Note: the PDK is modified. The flow below ran on IHP SG13G2 with a modified .lib file, in which the cells' delays, pin capacitances and power were randomly rescaled. The results are therefore not those of the original IHP SG13G2. The other PDK files (.lef, .gds, wire RC) are unchanged.

===== config.mk =====
export PLATFORM = ihp-sg13g2
export DESIGN_NAME = sdfm_input_ctrl_flat
export DESIGN_NICKNAME = d
export VERILOG_FILES = /design/src/rtl/sdfm_pkg.sv /design/src/rtl/sdfm_input_ctrl_if.sv /design/src/rtl/sdfm_sync.sv /design/src/rtl/sdfm_input_ctrl.sv /design/src/flat_wrapper.sv
export SDC_FILE = /design/constraint.sdc
export NUM_CORES = 1
export LEC_CHECK = 0
export BUFFER_PORTS_ARGS = -buffer_cell sg13g2_buf_2
export CORE_MARGIN = 20
export CORE_UTILIZATION = 40
export CTS_CLUSTER_DIAMETER = 100
export DETAILED_ROUTE_END_ITERATION = 10
export GPL_ROUTABILITY_DRIVEN = 0
export LIB_FILES = /design/modified/sg13g2_stdcell_typ_1p20V_25C.lib
export REMOVE_ABC_BUFFERS = 1
export SLEW_MARGIN = 10
export SYNTH_ARGS = -nofsm -noshare
export SYNTH_HDL_FRONTEND = slang
export SYNTH_SLANG_ARGS = --single-unit

===== constraint.sdc =====
create_clock -name SYSCLK -period 1.5 [get_ports SYSCLK]
set_input_delay 0.3 -clock SYSCLK [delete_from_list [all_inputs] [get_ports SYSCLK]]
set_output_delay 0.3 -clock SYSCLK [all_outputs]
set_load 0.03 [all_outputs]

===== src/rtl/sdfm_pkg.sv =====
// Shared encodings for the sigma-delta input sequencer: input modes, FSM states, divider width.
package sdfm_pkg;

  localparam logic [1:0] INMODE_RISE = 2'b00;
  localparam logic [1:0] INMODE_FALL = 2'b01;
  localparam logic [1:0] INMODE_RSVD = 2'b10;
  localparam logic [1:0] INMODE_INT  = 2'b11;

  localparam int SDFM_CLKDIV_W = 4;

  typedef enum logic [1:0] {
    ICTL_IDLE = 2'b00,
    ICTL_ARM  = 2'b01,
    ICTL_RUN  = 2'b10,
    ICTL_FAIL = 2'b11
  } ictl_state_t;

endpackage


===== src/rtl/sdfm_input_ctrl_if.sv =====
// Channel config in, sample stream and status out; master = register/filter side, slave = sequencer.
interface sdfm_input_ctrl_if;
  import sdfm_pkg::*;

  logic                     reg_en;
  logic [1:0]               reg_inmode;
  logic [SDFM_CLKDIV_W-1:0] reg_clkdiv;
  logic                     clk_fail_clr;
  logic                     sd_strobe;
  logic                     sd_bit;
  logic                     sd_clk_out;
  logic                     clk_fail;

  modport master (
    output reg_en, reg_inmode, reg_clkdiv, clk_fail_clr,
    input  sd_strobe, sd_bit, sd_clk_out, clk_fail
  );

  modport slave (
    input  reg_en, reg_inmode, reg_clkdiv, clk_fail_clr,
    output sd_strobe, sd_bit, sd_clk_out, clk_fail
  );

endinterface


===== src/rtl/sdfm_sync.sv =====
// Pin synchroniser, STAGES flops deep; latency STAGES cycles; no backpressure.
module sdfm_sync #(
  parameter int STAGES = 2
) (
  input  logic clk,
  input  logic rst_n,
  input  logic d,
  output logic q
);

  logic [STAGES-1:0] sr;

  always_ff @(posedge clk or negedge rst_n) begin
    if (!rst_n) sr <= '0;
    else        sr <= {sr[STAGES-2:0], d};
  end

  assign q = sr[STAGES-1];

endmodule


===== src/rtl/sdfm_input_ctrl.sv =====
// Sigma-delta input sequencer: one strobe + data bit per modulator clock; pin edge to strobe
// is SYNC_STAGES+1 cycles; no backpressure, the filter must accept every strobe.
module sdfm_input_ctrl #(
  parameter int SYNC_STAGES = 2,
  parameter int TIMEOUT_W   = 8,
  parameter int TIMEOUT     = 255
) (
  input  logic             SYSCLK,
  input  logic             SYSRSTn,
  input  logic             DSDIN,
  input  logic             SDCLK,
  sdfm_input_ctrl_if.slave bus
);
  import sdfm_pkg::*;

  ictl_state_t              state, state_n;
  logic [1:0]               mode_q;
  logic [SDFM_CLKDIV_W-1:0] cnt, cnt_n, div_q, div_q_n;
  logic [TIMEOUT_W-1:0]     wd, wd_n, wd_inc;
  logic                     clk_out_q, clk_out_n;
  logic                     strobe_q, strobe_n, bit_q, bit_n, fail_q, fail_n;
  logic                     ss_clk, ss_dat, ss_clk_d;
  logic                     rise, fall, qual, enabled, mode_chg, int_mode;

  sdfm_sync #(.STAGES(SYNC_STAGES)) u_sync_clk (
    .clk(SYSCLK), .rst_n(SYSRSTn), .d(SDCLK), .q(ss_clk)
  );

  sdfm_sync #(.STAGES(SYNC_STAGES)) u_sync_dat (
    .clk(SYSCLK), .rst_n(SYSRSTn), .d(DSDIN), .q(ss_dat)
  );

  assign rise     = ss_clk & ~ss_clk_d;
  assign fall     = ~ss_clk & ss_clk_d;
  assign enabled  = bus.reg_en && (bus.reg_inmode != INMODE_RSVD);
  assign mode_chg = bus.reg_inmode != mode_q;
  assign int_mode = bus.reg_inmode == INMODE_INT;
  assign qual     = (bus.reg_inmode == INMODE_RISE) ? rise :
                    (bus.reg_inmode == INMODE_FALL) ? fall : 1'b0;
  assign wd_inc   = (&wd) ? wd : wd + 1'b1;

  always_ff @(posedge SYSCLK or negedge SYSRSTn) begin
    if (!SYSRSTn) begin
      state     <= ICTL_IDLE;
      mode_q    <= INMODE_RISE;
      cnt       <= '0;
      div_q     <= '0;
      wd        <= '0;
      clk_out_q <= 1'b0;
      strobe_q  <= 1'b0;
      bit_q     <= 1'b0;
      fail_q    <= 1'b0;
      ss_clk_d  <= 1'b0;
    end else begin
      state     <= state_n;
      mode_q    <= bus.reg_inmode;
      cnt       <= cnt_n;
      div_q     <= div_q_n;
      wd        <= wd_n;
      clk_out_q <= clk_out_n;
      strobe_q  <= strobe_n;
      bit_q     <= bit_n;
      fail_q    <= fail_n;
      ss_clk_d  <= ss_clk;
    end
  end

  always_comb begin
    state_n   = state;
    cnt_n     = cnt;
    div_q_n   = div_q;
    wd_n      = wd;
    clk_out_n = clk_out_q;
    strobe_n  = 1'b0;
    bit_n     = 1'b0;
    fail_n    = fail_q & ~bus.clk_fail_clr;
    if (!enabled) begin
      state_n   = ICTL_IDLE;
      cnt_n     = '0;
      wd_n      = '0;
      clk_out_n = 1'b0;
    end else if (state == ICTL_IDLE || mode_chg) begin
      state_n   = ICTL_ARM;
      cnt_n     = '0;
      div_q_n   = bus.reg_clkdiv;
      wd_n      = '0;
      clk_out_n = 1'b0;
    end else if (state == ICTL_FAIL) begin
      if (bus.clk_fail_clr) begin
        state_n = ICTL_ARM;
        div_q_n = bus.reg_clkdiv;
      end
    end else if (int_mode) begin
      // div_q only reloads at wrap so a clkdiv write never shortens the current half-period
      if (cnt == div_q) begin
        cnt_n     = '0;
        div_q_n   = bus.reg_clkdiv;
        clk_out_n = ~clk_out_q;
        if (state == ICTL_ARM) begin
          if (!clk_out_q) state_n = ICTL_RUN;
        end else if (clk_out_q) begin
          strobe_n = 1'b1;
          bit_n    = ss_dat;
        end
      end else begin
        cnt_n = cnt + 1'b1;
      end
    end else if (qual) begin
      wd_n = '0;
      if (state == ICTL_ARM) begin
        state_n = ICTL_RUN;
      end else begin
        strobe_n = 1'b1;
        bit_n    = ss_dat;
      end
    end else if (wd_inc == TIMEOUT_W'(TIMEOUT)) begin
      wd_n = '0;
      if (bus.clk_fail_clr) begin
        state_n = ICTL_ARM;
      end else begin
        state_n = ICTL_FAIL;
        fail_n  = 1'b1;
      end
    end else begin
      wd_n = wd_inc;
    end
  end

  assign bus.sd_strobe  = strobe_q;
  assign bus.sd_bit     = bit_q;
  assign bus.sd_clk_out = clk_out_q;
  assign bus.clk_fail   = fail_q;

endmodule


===== src/flat_wrapper.sv =====
// flat-port wrapper written by rule: the top's interface ports become plain ports
module sdfm_input_ctrl_flat import sdfm_pkg::*;
#(
  parameter int SYNC_STAGES = 2,
  parameter int TIMEOUT_W   = 8,
  parameter int TIMEOUT     = 255
)
  (SYSCLK, SYSRSTn, DSDIN, SDCLK, bus_reg_en, bus_reg_inmode, bus_reg_clkdiv, bus_clk_fail_clr, bus_sd_strobe, bus_sd_bit, bus_sd_clk_out, bus_clk_fail);
  sdfm_input_ctrl_if bus_i ();
  input  logic SYSCLK;
  input  logic SYSRSTn;
  input  logic DSDIN;
  input  logic SDCLK;
  input wire logic [$bits(bus_i.reg_en)-1:0] bus_reg_en;
  input wire logic [$bits(bus_i.reg_inmode)-1:0] bus_reg_inmode;
  input wire logic [$bits(bus_i.reg_clkdiv)-1:0] bus_reg_clkdiv;
  input wire logic [$bits(bus_i.clk_fail_clr)-1:0] bus_clk_fail_clr;
  output wire logic [$bits(bus_i.sd_strobe)-1:0] bus_sd_strobe;
  output wire logic [$bits(bus_i.sd_bit)-1:0] bus_sd_bit;
  output wire logic [$bits(bus_i.sd_clk_out)-1:0] bus_sd_clk_out;
  output wire logic [$bits(bus_i.clk_fail)-1:0] bus_clk_fail;
  assign bus_i.reg_en = bus_reg_en;
  assign bus_i.reg_inmode = bus_reg_inmode;
  assign bus_i.reg_clkdiv = bus_reg_clkdiv;
  assign bus_i.clk_fail_clr = bus_clk_fail_clr;
  assign bus_sd_strobe = bus_i.sd_strobe;
  assign bus_sd_bit = bus_i.sd_bit;
  assign bus_sd_clk_out = bus_i.sd_clk_out;
  assign bus_clk_fail = bus_i.clk_fail;
  sdfm_input_ctrl #(.SYNC_STAGES(SYNC_STAGES), .TIMEOUT_W(TIMEOUT_W), .TIMEOUT(TIMEOUT)) u_core (.SYSCLK(SYSCLK), .SYSRSTn(SYSRSTn), .DSDIN(DSDIN), .SDCLK(SDCLK), .bus(bus_i));
endmodule

===== ihp-sg13g2_excerpts/config.mk =====
# From ihp-sg13g2/config.mk (excerpt)
# The design's config.mk overrides what is set with ?=.
export DONT_USE_CELLS += \
sg13g2_lgcp_1 \
sg13g2_sighold \
sg13g2_slgcp_1 \
sg13g2_dfrbp_2
export MIN_ROUTING_LAYER    ?= Metal2
export MAX_ROUTING_LAYER    ?= Metal5

===== ihp-sg13g2_excerpts/tech.lef =====
# From ihp-sg13g2/lef/sg13g2_tech.lef (excerpt)
LAYER Metal1
  TYPE ROUTING ;
  DIRECTION HORIZONTAL ;
  PITCH 0.42 ;
  WIDTH 0.16 ;
END Metal1
LAYER Metal2
  TYPE ROUTING ;
  DIRECTION VERTICAL ;
  PITCH 0.48 ;
  WIDTH 0.20 ;
END Metal2
LAYER Metal3
  TYPE ROUTING ;
  DIRECTION HORIZONTAL ;
  PITCH 0.42 ;
  WIDTH 0.20 ;
END Metal3
LAYER Metal4
  TYPE ROUTING ;
  DIRECTION VERTICAL ;
  PITCH 0.48 ;
  WIDTH 0.20 ;
END Metal4
LAYER Metal5
  TYPE ROUTING ;
  DIRECTION HORIZONTAL ;
  PITCH 0.42 ;
  WIDTH 0.20 ;
END Metal5
# From ihp-sg13g2/lef/sg13g2_stdcell.lef (excerpt)
SITE CoreSite
  CLASS CORE ;
  SIZE 0.48 BY 3.78 ;
END CoreSite

===== ihp-sg13g2_excerpts/setRC.tcl =====
# From ihp-sg13g2/setRC.tcl (excerpt)
# Resistance in kohm and capacitance in pF, per um of wire. Final timing uses extracted values instead.
set_layer_rc -layer Metal2 -resistance 2.53519E-03 -capacitance 1.69121E-04
set_layer_rc -layer Metal3 -resistance 1.54329E-03 -capacitance 1.82832E-04
set_layer_rc -layer Metal4 -resistance 6.31424E-04 -capacitance 1.66454E-04
set_layer_rc -layer Metal5 -resistance 6.84051E-04 -capacitance 8.57431E-05
set_wire_rc -signal -resistance 2.07259E-03 -capacitance 1.73072E-04
set_wire_rc -clock -resistance 2.48603E-03 -capacitance 1.44812E-04

===== ihp-sg13g2_excerpts/modified/cells.lib =====
/* modified .lib: these are not the original PDK's values */
/* An excerpt, not the whole library; the values are the modified ones that the flow read. Cells:
   for some kinds of gate, the type with the most instances after synthesis. It also covers part of
   the worst setup path after layout. Delay tables are given for some arcs of that path, cut to the
   rows and columns near its slews and loads. Where several tables fit an arc's edges, the slowest
   sets its delay; tables that set no delay on this path are left out. The other tables are samples,
   cut to their first index points. Everything else is left out. */
/* /design/modified/sg13g2_stdcell_typ_1p20V_25C.lib (modified) */
library (sg13g2_stdcell_typ_1p20V_25C) {
  delay_model : table_lookup;
  capacitive_load_unit (1,pf);
  leakage_power_unit : "1pW";
  time_unit : "1ns";
  voltage_unit : "1V";
  nom_voltage : 1.2;
  power_lut_template (POWER_7x7ds1) {
    variable_1 : input_transition_time;
    variable_2 : total_output_net_capacitance;
  }
  lu_table_template (TIMING_DELAY_7x7ds1) {
    variable_1 : input_net_transition;
    variable_2 : total_output_net_capacitance;
  }
  power_lut_template (passive_POWER_7x1ds1) {
    variable_1 : input_transition_time;
  }
  cell (sg13g2_a21oi_1) {
    area : 9.072;
    cell_leakage_power : 95.0159;
    pin (Y) {
      direction : "output";
      function : "!((A1*A2)+B1)";
      timing () {
        related_pin : "A1";
        timing_sense : negative_unate;
        timing_type : combinational;
        cell_rise (TIMING_DELAY_7x7ds1) {
          index_1 ("0.0186, 0.0966");
          index_2 ("0.001, 0.0234, 0.039");
          values ( \
            "0.055354, 0.21087, 0.317108", \
            "0.0857244, 0.249171, 0.35591" \
          );
        }
      }
      internal_power () {
        related_pin : "B1";
        rise_power (POWER_7x7ds1) {
          index_1 ("0.0186, 0.0966, 0.174");
          index_2 ("0.001, 0.0234, 0.039");
          values ( \
            "0.00141106, 0.0016926, 0.00166662", \
            "0.00137366, 0.00153601, 0.00156623", \
            "0.00147055, 0.00148784, 0.00152528" \
          );
        }
      }
    }
    pin (A1) {
      direction : "input";
      capacitance : 0.00304406;
      rise_capacitance : 0.00301578;
      fall_capacitance : 0.00307234;
    }
    pin (A2) {
      direction : "input";
      capacitance : 0.00307998;
      rise_capacitance : 0.00312678;
      fall_capacitance : 0.00303319;
    }
    pin (B1) {
      direction : "input";
      capacitance : 0.00290707;
      rise_capacitance : 0.00297829;
      fall_capacitance : 0.00283587;
    }
  }
  cell (sg13g2_and2_1) {
    area : 9.072;
    cell_leakage_power : 220.176;
    pin (X) {
      direction : "output";
      function : "(A*B)";
      timing () {
        related_pin : "A";
        timing_sense : positive_unate;
        timing_type : combinational;
        cell_rise (TIMING_DELAY_7x7ds1) {
          index_1 ("0.0186, 0.0966, 0.174");
          index_2 ("0.001, 0.0234, 0.039");
          values ( \
            "0.106076, 0.216131, 0.286056", \
            "0.15758, 0.269192, 0.338995", \
            "0.191378, 0.304312, 0.374477" \
          );
        }
      }
    }
    pin (A) {
      direction : "input";
      capacitance : 0.00371214;
      rise_capacitance : 0.00371478;
      fall_capacitance : 0.00370948;
    }
    pin (B) {
      direction : "input";
      capacitance : 0.00370274;
      rise_capacitance : 0.00378067;
      fall_capacitance : 0.0036248;
    }
  }
  cell (sg13g2_buf_1) {
    area : 7.2576;
    cell_leakage_power : 159.96;
    pin (X) {
      direction : "output";
      function : "A";
    }
    pin (A) {
      direction : "input";
      capacitance : 0.00282924;
      rise_capacitance : 0.00286591;
      fall_capacitance : 0.00279256;
    }
  }
  cell (sg13g2_buf_2) {
    area : 9.072;
    pin (X) {
      direction : "output";
      function : "A";
      timing () {
        related_pin : "A";
        timing_sense : positive_unate;
        timing_type : combinational;
        cell_fall (TIMING_DELAY_7x7ds1) {
          index_1 ("0.0186, 0.0966");
          index_2 ("0.001, 0.0468");
          values ( \
            "0.0567744, 0.113988", \
            "0.0905157, 0.148939" \
          );
        }
      }
    }
    pin (A) {
      direction : "input";
      capacitance : 0.00327407;
      rise_capacitance : 0.00332875;
      fall_capacitance : 0.0032194;
    }
  }
  cell (sg13g2_dfrbpq_1) {
    area : 48.9888;
    cell_leakage_power : 536.042;
    pin (Q) {
      direction : "output";
      function : "IQ";
    }
    pin (CLK) {
      direction : "input";
      capacitance : 0.00279738;
      rise_capacitance : 0.00299904;
      fall_capacitance : 0.0025621;
      internal_power () {
        rise_power (passive_POWER_7x1ds1) {
          index_1 ("0.0186, 0.0966, 0.174");
          values ( \
            "0.00983165, 0.00948784, 0.00951134" \
          );
        }
      }
    }
    pin (D) {
      direction : "input";
      capacitance : 0.00143382;
      rise_capacitance : 0.00142363;
      fall_capacitance : 0.00144402;
    }
    pin (RESET_B) {
      direction : "input";
      capacitance : 0.00513753;
      rise_capacitance : 0.00514756;
      fall_capacitance : 0.00512916;
    }
    ff (IQ,IQN) {
      clear : "RESET_B'";
      clocked_on : "CLK";
      next_state : "D";
    }
  }
  cell (sg13g2_dfrbpq_2) {
    area : 50.8032;
    pin (Q) {
      direction : "output";
      function : "IQ";
      timing () {
        related_pin : "CLK";
        timing_sense : non_unate;
        timing_type : rising_edge;
        cell_fall (TIMING_DELAY_7x7ds1) {
          index_1 ("0.0186, 0.0966");
          index_2 ("0.001, 0.0468");
          values ( \
            "0.223507, 0.307086", \
            "0.27386, 0.357343" \
          );
        }
      }
    }
    pin (CLK) {
      direction : "input";
      capacitance : 0.00280685;
      rise_capacitance : 0.00300886;
      fall_capacitance : 0.00257117;
    }
    pin (D) {
      direction : "input";
      capacitance : 0.00143751;
      rise_capacitance : 0.00142746;
      fall_capacitance : 0.00144757;
    }
    pin (RESET_B) {
      direction : "input";
      capacitance : 0.00518203;
      rise_capacitance : 0.00519249;
      fall_capacitance : 0.00517331;
    }
    ff (IQ,IQN) {
      clear : "RESET_B'";
      clocked_on : "CLK";
      next_state : "D";
    }
  }
  cell (sg13g2_inv_1) {
    area : 5.4432;
    cell_leakage_power : 81.2741;
    pin (Y) {
      direction : "output";
      function : "!(A)";
      timing () {
        related_pin : "A";
        timing_sense : negative_unate;
        timing_type : combinational;
        cell_rise (TIMING_DELAY_7x7ds1) {
          index_1 ("0.0186, 0.0966");
          index_2 ("0.001, 0.0234");
          values ( \
            "0.0222099, 0.0916887", \
            "0.0430201, 0.137569" \
          );
        }
      }
    }
    pin (A) {
      direction : "input";
      capacitance : 0.00372769;
      rise_capacitance : 0.00379496;
      fall_capacitance : 0.00366042;
    }
  }
  cell (sg13g2_mux2_1) {
    area : 18.144;
    cell_leakage_power : 349.801;
    pin (X) {
      direction : "output";
      function : "(!S*A0)+(S*A1)";
      timing () {
        related_pin : "S";
        timing_sense : negative_unate;
        timing_type : combinational;
        when : "(A0 * !A1)";
        cell_rise (TIMING_DELAY_7x7ds1) {
          index_1 ("0.0186, 0.0966");
          index_2 ("0.001, 0.0234");
          values ( \
            "0.202234, 0.323407", \
            "0.26051, 0.381866" \
          );
        }
      }
    }
    pin (A0) {
      direction : "input";
      capacitance : 0.00272494;
      rise_capacitance : 0.00276655;
      fall_capacitance : 0.00268332;
    }
    pin (A1) {
      direction : "input";
      capacitance : 0.00282692;
      rise_capacitance : 0.00286836;
      fall_capacitance : 0.00278547;
    }
    pin (S) {
      direction : "input";
      capacitance : 0.0049493;
      rise_capacitance : 0.00499466;
      fall_capacitance : 0.00490395;
    }
  }
  cell (sg13g2_nand3_1) {
    area : 9.072;
    cell_leakage_power : 118.571;
    pin (Y) {
      direction : "output";
      function : "!(A*B*C)";
      timing () {
        related_pin : "A";
        timing_sense : negative_unate;
        timing_type : combinational;
        cell_rise (TIMING_DELAY_7x7ds1) {
          index_1 ("0.0186, 0.0966, 0.174");
          index_2 ("0.001, 0.0234, 0.039");
          values ( \
            "0.0317671, 0.11084, 0.164456", \
            "0.0611248, 0.164136, 0.219476", \
            "0.0756927, 0.206489, 0.268206" \
          );
        }
      }
      internal_power () {
        related_pin : "C";
        rise_power (POWER_7x7ds1) {
          index_1 ("0.0186, 0.0966");
          index_2 ("0.001, 0.0234, 0.039");
          values ( \
            "0.00169971, 0.00170832, 0.00167969", \
            "0.00154627, 0.00163121, 0.00162702" \
          );
        }
      }
    }
    pin (A) {
      direction : "input";
      capacitance : 0.00290857;
      rise_capacitance : 0.0029449;
      fall_capacitance : 0.00287224;
    }
    pin (B) {
      direction : "input";
      capacitance : 0.00303958;
      rise_capacitance : 0.00314606;
      fall_capacitance : 0.00293311;
    }
    pin (C) {
      direction : "input";
      capacitance : 0.00300896;
      rise_capacitance : 0.00313125;
      fall_capacitance : 0.00288667;
    }
  }
  cell (sg13g2_nor2_1) {
    area : 7.2576;
    cell_leakage_power : 72.1434;
    pin (Y) {
      direction : "output";
      function : "!(A+B)";
    }
    pin (A) {
      direction : "input";
      capacitance : 0.00389207;
      rise_capacitance : 0.00385559;
      fall_capacitance : 0.00392855;
    }
    pin (B) {
      direction : "input";
      capacitance : 0.0037364;
      rise_capacitance : 0.00383075;
      fall_capacitance : 0.00364204;
    }
  }
  cell (sg13g2_nor2b_2) {
    area : 12.7008;
    pin (Y) {
      direction : "output";
      function : "!(A+!B_N)";
      timing () {
        related_pin : "B_N";
        timing_sense : positive_unate;
        timing_type : combinational;
        cell_rise (TIMING_DELAY_7x7ds1) {
          index_1 ("0.0966, 0.174, 0.3294, 0.6408");
          index_2 ("0.001, 0.0468, 0.078");
          values ( \
            "0.163218, 0.352978, 0.479094", \
            "0.198562, 0.389432, 0.5155", \
            "0.250454, 0.443563, 0.569684", \
            "0.322256, 0.521667, 0.647811" \
          );
        }
      }
    }
    pin (A) {
      direction : "input";
      capacitance : 0.00725971;
      rise_capacitance : 0.00745981;
      fall_capacitance : 0.00705962;
    }
    pin (B_N) {
      direction : "input";
      capacitance : 0.003431;
      rise_capacitance : 0.00348803;
      fall_capacitance : 0.00337398;
    }
  }
  cell (sg13g2_o21ai_1) {
    area : 9.072;
    cell_leakage_power : 117.775;
    pin (Y) {
      direction : "output";
      function : "!((A1+A2)*B1)";
      timing () {
        related_pin : "A1";
        timing_sense : negative_unate;
        timing_type : combinational;
        cell_fall (TIMING_DELAY_7x7ds1) {
          index_1 ("0.0186, 0.0966, 0.174");
          index_2 ("0.001, 0.0234");
          values ( \
            "0.047733, 0.145626", \
            "0.0754086, 0.181852", \
            "0.0925826, 0.212487" \
          );
        }
      }
    }
    pin (A1) {
      direction : "input";
      capacitance : 0.00461902;
      rise_capacitance : 0.00474593;
      fall_capacitance : 0.00449212;
    }
    pin (A2) {
      direction : "input";
      capacitance : 0.00457662;
      rise_capacitance : 0.00483273;
      fall_capacitance : 0.00432051;
    }
    pin (B1) {
      direction : "input";
      capacitance : 0.00439719;
      rise_capacitance : 0.00452048;
      fall_capacitance : 0.00427391;
    }
  }
  cell (sg13g2_or3_1) {
    area : 12.7008;
    cell_leakage_power : 138.992;
    pin (X) {
      direction : "output";
      function : "(A+B+C)";
      timing () {
        related_pin : "A";
        timing_sense : positive_unate;
        timing_type : combinational;
        cell_rise (TIMING_DELAY_7x7ds1) {
          index_1 ("0.0186, 0.0966, 0.174");
          index_2 ("0.001, 0.0234");
          values ( \
            "0.0639108, 0.130875", \
            "0.104388, 0.171742", \
            "0.131907, 0.200342" \
          );
        }
      }
    }
    pin (A) {
      direction : "input";
      capacitance : 0.00313902;
      rise_capacitance : 0.00315182;
      fall_capacitance : 0.00312623;
    }
    pin (B) {
      direction : "input";
      capacitance : 0.00305843;
      rise_capacitance : 0.0031029;
      fall_capacitance : 0.00301396;
    }
    pin (C) {
      direction : "input";
      capacitance : 0.00290773;
      rise_capacitance : 0.00302426;
      fall_capacitance : 0.0027912;
    }
  }
  cell (sg13g2_xor2_1) {
    area : 14.5152;
    cell_leakage_power : 286.466;
    pin (X) {
      direction : "output";
      function : "(A^B)";
      timing () {
        related_pin : "A";
        timing_sense : positive_unate;
        timing_type : combinational;
        when : "!B";
        cell_fall (TIMING_DELAY_7x7ds1) {
          index_1 ("0.0186, 0.0966");
          index_2 ("0.001, 0.0234, 0.039");
          values ( \
            "0.110448, 0.187979, 0.232601", \
            "0.146893, 0.225703, 0.270546" \
          );
        }
      }
    }
    pin (A) {
      direction : "input";
      capacitance : 0.00557291;
      rise_capacitance : 0.00563924;
      fall_capacitance : 0.00550657;
    }
    pin (B) {
      direction : "input";
      capacitance : 0.00498154;
      rise_capacitance : 0.00506027;
      fall_capacitance : 0.00490282;
    }
  }
}

# results with the modified .lib
Word-level counts from Yosys, hierarchy flattened
Cells that the tools add are included.

storage, ports and cells
  register bits after elaboration = 29
  output and inout port bits = 4
  word-level logic and storage cells = 113

cells by class
  $add $sub $neg = 2
  eq/ne operators = 19
  mux-type cells = 61
  bitwise logic cells = 7
  reduce and logical (&&, ||, !) cells = 12

operators by type and width
  operator               count
  $mux W8                7
  $mux W4                10
  $mux W1                32
  $mux W2                12
  $ne A5 B5 Y1 const B   4
  $ne A3 B3 Y1 const B   4
  $add A8 B1 Y8 const B  1
  $eq A8 B8 Y1 const B   1
  $reduce_and A8 Y1      1
  $ne A6 B5 Y1 const B   1
  $reduce_and A6 Y1      1
  $reduce_bool A3 Y1     2
  $add A4 B1 Y4 const B  1
  $eq A2 B1 Y1 const B   2
  $eq A2 B2 Y1 const B   2
  $eq A4 B4 Y1           1
  $logic_not A2 Y1       2
  $ne A4 B4 Y1 const B   1
  $not A1 Y1             4
  $reduce_and A2 Y1      2
  $reduce_and A4 Y1      1
  $and A1 B1 Y1          3
  $ne A3 B2 Y1 const B   1
  $reduce_and A3 Y1      1
  other kinds (4)        4

Logic depth before layout (Yosys ltp)
  word-level depth = 9
  mapped depth = 7

Hierarchy
A second synthesis with hierarchy kept.

second synthesis, totals
  cell total of the unflattened synthesis = 165
  area total of the unflattened synthesis = 2,772.1 um^2

modules (own cells, without submodules)
  module           instances  cells each  area an instance (um^2)  seq. area each (um^2)
  sdfm_input_ctrl  1          161         2,576.2                  1,224.7
  sdfm_sync        2          2           98.0                     98.0

Worst setup path before layout
OpenSTA, ideal clock, no wires.

  path kind = register to register
  start point = register u_core.cnt[0]
  end point = register u_core.div_q[0]
  library setup time = 0.167 ns
  data arrival time = 1.427 ns
  required time = 1.333 ns
  setup slack = -0.094 ns
  cell stages (with the launch flop) = 6
  path buffers = 0
  path through = dfrbpq_1 -> xor2_1 -> nor4_2 -> nor2b_2 -> o21ai_1 -> mux2_1

on the way
  word-level cells in the longest chain between the ends = 3

ends and longest elaborated chain
  element                       line                   source
  from (decl)                   sdfm_input_ctrl.sv:18  logic [SDFM_CLKDIV_W-1:0] cnt, cnt_n, div_q, div_q_n;
  from (signal assigned)        sdfm_input_ctrl.sv:57  cnt <= cnt_n;
  $eq A4 B4 Y1                  sdfm_input_ctrl.sv:95  if (cnt == div_q) begin
  $reduce_bool A3 Y1 (no line)  n/a
  $reduce_and A4 Y1 (no line)   n/a
  to (signal assigned)          sdfm_input_ctrl.sv:58  div_q <= div_q_n;
  to (decl)                     sdfm_input_ctrl.sv:18

Every way passes these cells.
A chain may end at the register's enable or synchronous reset.

Final worst setup path
  start point = register u_core.div_q[2]
  end point = register u_core.div_q[0]

on the way
  word-level cells in the longest chain between the ends = 3

ends and longest elaborated chain
  element                       line
  $eq A4 B4 Y1                  sdfm_input_ctrl.sv:95
  $reduce_bool A3 Y1 (no line)  n/a
  $reduce_and A4 Y1 (no line)   n/a

Every way passes these cells.

Use of the excerpt's cells after synthesis
cells by type
  cell              count  area of all instances (um^2)
  dfrbpq_1          29     1,420.7
  nand3_1           22     199.6
  a21oi_1           14     127.0
  inv_1             11     59.9
  xor2_1            8      116.1
  o21ai_1           8      72.6
  nor2_1            7      50.8
  and2_1            5      45.4
  mux2_1            4      72.6
  buf_1             4      29.0
  or3_1             2      25.4
  nor2b_2           1      12.7
  buf_2             1      9.1
  other types (20)  60     647.6
  all cells         176    2,888.3

Cell delays on the worst setup path of the routed design
Extracted parasitics: loads include the wires, and delays are computed at the effective capacitance, not at the whole load.

start of the path
  path kind = register to register
  launch clock arrival = 0.2083 ns

arc by arc
  cell      arc       edges         input wire delay (ns)  slew at the input (ns)  fanout  load (pF)  arc delay (ns)  arrival at the output (ns)
  dfrbpq_2  CLK to Q  rise to fall  0.0000                 0.0323                  2       0.0094     0.2476          0.4558
  xor2_1    A to X    fall to fall  0.0001                 0.0378                  1       0.0081     0.1440          0.5999
  nor4_2    A to Y    fall to rise  0.0000                 0.0862                  2       0.0115     0.2752          0.8752
  nor2b_2   B_N to Y  rise to rise  0.0002                 0.2238                  3       0.0179     0.2857          1.1610
  o21ai_1   A1 to Y   rise to fall  0.0003                 0.1287                  1       0.0068     0.1116          1.2729
  buf_2     A to X    fall to fall  0.0001                 0.0699                  4       0.0234     0.1071          1.3801
  mux2_1    S to X    fall to rise  0.0002                 0.0451                  1       0.0034     0.2350          1.6153

at the end point
  data arrival time = 1.6153 ns
  required time = 1.5423 ns
  setup slack = -0.0730 ns

# results with the modified .lib
==> results.py <==
metrics = {
    "cells_and_area": {
        "drive_gt1_frac": 0.202,
        "stdcell_count": 253,
        "final_core_util": 0.537,
        "antenna_cells": 0,
        "area_growth_pct": 24.7,
        "nFillCells": 394,
        "final_nets": 264,
    },
    "place": {
        "dp_cells": 234,
        "dp_slack_ns": -0.125,
        "post-dp-hpwl_um": 4240,
        "io_buffer_count": 15,
    },
    "synthesis": {
        "yosysMostFrequentCell": "dfrbpq_1",
        "synth_top_area_share": 0.492,
        "yosys_warnings": 1,
        "ys_seq_area_frac": 0.492,
        "yosys.area.top_type": "dfrbpq_1",
        "synth_flop_cell": "dfrbpq_1",
        "syn-cell-area_mm2": 0.00289,
        "netlist_instances": 176,
        "synth-seq-cells": 29,
        "syn_avg_cell_area_um2": 16.4,
        "yosys-top-cells-count": "dfrbpq_1, nand3_1, a21oi_1, inv_1, nand4_1",
        "synth_cell_types": 33,
        "synth_area_leaders": "dfrbpq_1, nand3_1, a21oi_1",
    },
    "worst_setup_path": {
        "rr_startpoint": "u_core.div_q[2]$_DFFE_PN0P_",
        "required_ns": 1.54,
        "rrSetupSlack_ns": -0.07,
        "crit_fanout": 4,
        "r2r_cells": 6,
        "critPathArrivalTime_ns": 1.62,
        "path_class": "flop to flop",
        "setup.worst_path.start_class": "flop",
        "worstReg2RegEnd": "u_core.div_q[0]$_DFFE_PN0P_",
        "worst_setup_path_end_kind": "flop",
    },
    "drt": {
        "drt_first_pass_iters": 4,
        "drc": 0,
        "wl_per_cell_um": 21.9,
        "viasPerCell": 6.20,
        "drt_iter0_markers": 100,
        "wl_um": 5550,
        "num_vias": 1568,
        "drtAntennaViolNets": 0,
    },
    "global_route": {
        "grt_overflow": 0,
        "antenna_found_initial": 0,
        "grt_max_degree": 9,
        "track_usage": 0.0503,
        "grt_pass1_wl_um": 8820,
        "first_global_vias": 1557,
    },
    "timing": {
        "timing.slew.headroom": 0.906,
        "worst_slew_pin_slew_ns": 0.235,
        "worst_clock_skew_ns": 0.00435,
        "period_needed_ns": 1.57,
        "setup_viol": 5,
        "final-hold-violation-count": 0,
        "rsz0062_at_grt": "yes",
        "worst_slack_ns": -0.0730,
        "maxSlewViolCount": 0,
        "drv_fanout": 0,
        "hold_ws_ns": 0.185,
        "fmax_ghz": 0.636,
        "period_share": 1.05,
    },
    "clock_network": {
        "clockBufferDepth": 2,
        "cts_hold_buf": 0,
        "cts_tree": "built",
        "clk_pin_slew_ns": 0.03,
        "cts.sinks": 29,
        "root_buffer": "buf_4",
        "h-tree-depth": 3,
        "cts_buffers": 9,
        "clkLatencyLatePin_ns": 0.21,
    },
    "floorplan": {
        "nWellTaps": 0,
        "start_util": 0.431,
        "die_w_um": 125,
        "rows": 21,
        "io_pins": 16,
        "coreArea_mm2": 0.00671,
        "die_y_um": 125,
        "dieArea_mm2": 0.0156,
    },
    "worst_hold_path": {
        "min_to": "u_core.u_sync_clk.sr[0]$_DFF_PN0_",
        "hp-start": "SDCLK",
        "min_path_cells": 1,
        "hp-class": "input port to flop",
    },
    "pwr": {
        "peakVddDrop_mv": 4.44,
        "p_leak_nw": 202,
        "power_density_mw_per_mm2": 395,
        "power_w": 0.00142,
    },
    "run_status": {
        "status": "complete, but fails checks",
        "violations": "negative setup slack",
    },
    "run": {
        "maxCapViolations": 0,
    },
}
metrics by stage:
stage / cell area, um2 / TNS [ns]
after floorplan: 2840 / -0.660
after global placement: 3350 / -0.703
after detailed placement: 3350 / -1.17
after CTS: 3550 / -0.243
after global routing: 3600 / -0.744
final: 3600 / -0.291
cell type report:
cell class	instances	area, um2	share of cell area
Timing Repair Buffer	71	579	0.161
Sequential cell	29	1430	0.398
Inverter	11	59.9	0.0166
Clock buffer	12	152	0.0423
Multi-Input combinational cell	130	1380	0.383
flip-flops by register name, summed over array words and instances, names as in the netlist:
register	cells
u_core.bus.sd_clk_out	1
u_core.mode_q	2
u_core.cnt	4
u_core.bus.clk_fail	1
u_core.bus.sd_strobe	1
u_core.u_sync_dat.sr	2
u_core.wd	8
u_core.u_sync_clk.sr	2
u_core.ss_clk_d	1
u_core.div_q	4
u_core.bus.sd_bit	1
u_core.state	2
per-layer routing:
metal / routed length [um] / global-route usage
Metal2: 2780 / 0.124
Metal3: 2510 / 0.0803
Metal4: 265 / 0.00300
Metal5: 0 / 0
critical path, cell delays in order, from the launching register on:
cell and delay (ns):
dfrbpq_2 0.25, xor2_1 0.14, nor4_2 0.28, nor2b_2 0.29
o21ai_1 0.11, buf_2 0.11, mux2_1 0.23
kinds of logic after synthesis:
family / synth area share
xor+xnor: 0.0503
mux: 0.0251
compound gates: 0.110
flops: 0.492
buf+inv: 0.0389
simple gates: 0.283
worst max-delay path by stage:
stage	to	from	depth (start not counted)	slack [ns]
global placement	u_core.wd[2]$_DFFE_PN0P_	bus_reg_inmode[0]	9	-0.09
global route	u_core.div_q[1]$_DFFE_PN0P_	u_core.div_q[3]$_DFFE_PN0P_	6	-0.14
detailed placement	u_core.wd[1]$_DFFE_PN0P_	bus_reg_inmode[0]	9	-0.13
finish	u_core.div_q[0]$_DFFE_PN0P_	u_core.div_q[2]$_DFFE_PN0P_	6	-0.07
CTS	u_core.div_q[0]$_DFFE_PN0P_	u_core.cnt[3]$_DFFE_PN0P_	6	-0.06
floorplan	u_core.div_q[0]$_DFFE_PN0P_	u_core.cnt[0]$_DFFE_PN0P_	5	-0.09
power breakdown:
part	switching, W	internal, W
clock network	0.000190	0.000137
registers	0.0000137	0.000957
logic	0.0000787	0.0000466
total	0.000282	0.00114
what timing repair did:
action	in CTS	in global routing
hold endpoints to repair	0	0
setup buffers	4	4
gates cloned	0	0
pin swaps	6	21
resized for setup	5	13
setup endpoints to repair	13	20
layout by cell type (no fill, tap or decap), drive strengths merged:
master / synthesis / routed
xnor2: 2 / 2
or3: 2 / 2
nor3: 2 / 2
a21oi: 14 / 14
xor2: 8 / 8
nor2: 7 / 7
nor4: 2 / 2
nand3b: 4 / 4
mux2: 4 / 4
and2: 5 / 5
or2: 3 / 3
inv: 11 / 11
nand4: 11 / 11
or4: 1 / 1
nand2b: 6 / 6
dfrbpq: 29 / 29
a221oi: 1 / 1
nand3: 22 / 22
nor2b: 4 / 4
a22oi: 5 / 5
nand2: 11 / 11
and3: 2 / 2
and4: 2 / 2
a21o: 4 / 4
buf: 6 / 83
o21ai: 8 / 8
Power figures use the tool's default switching activity.
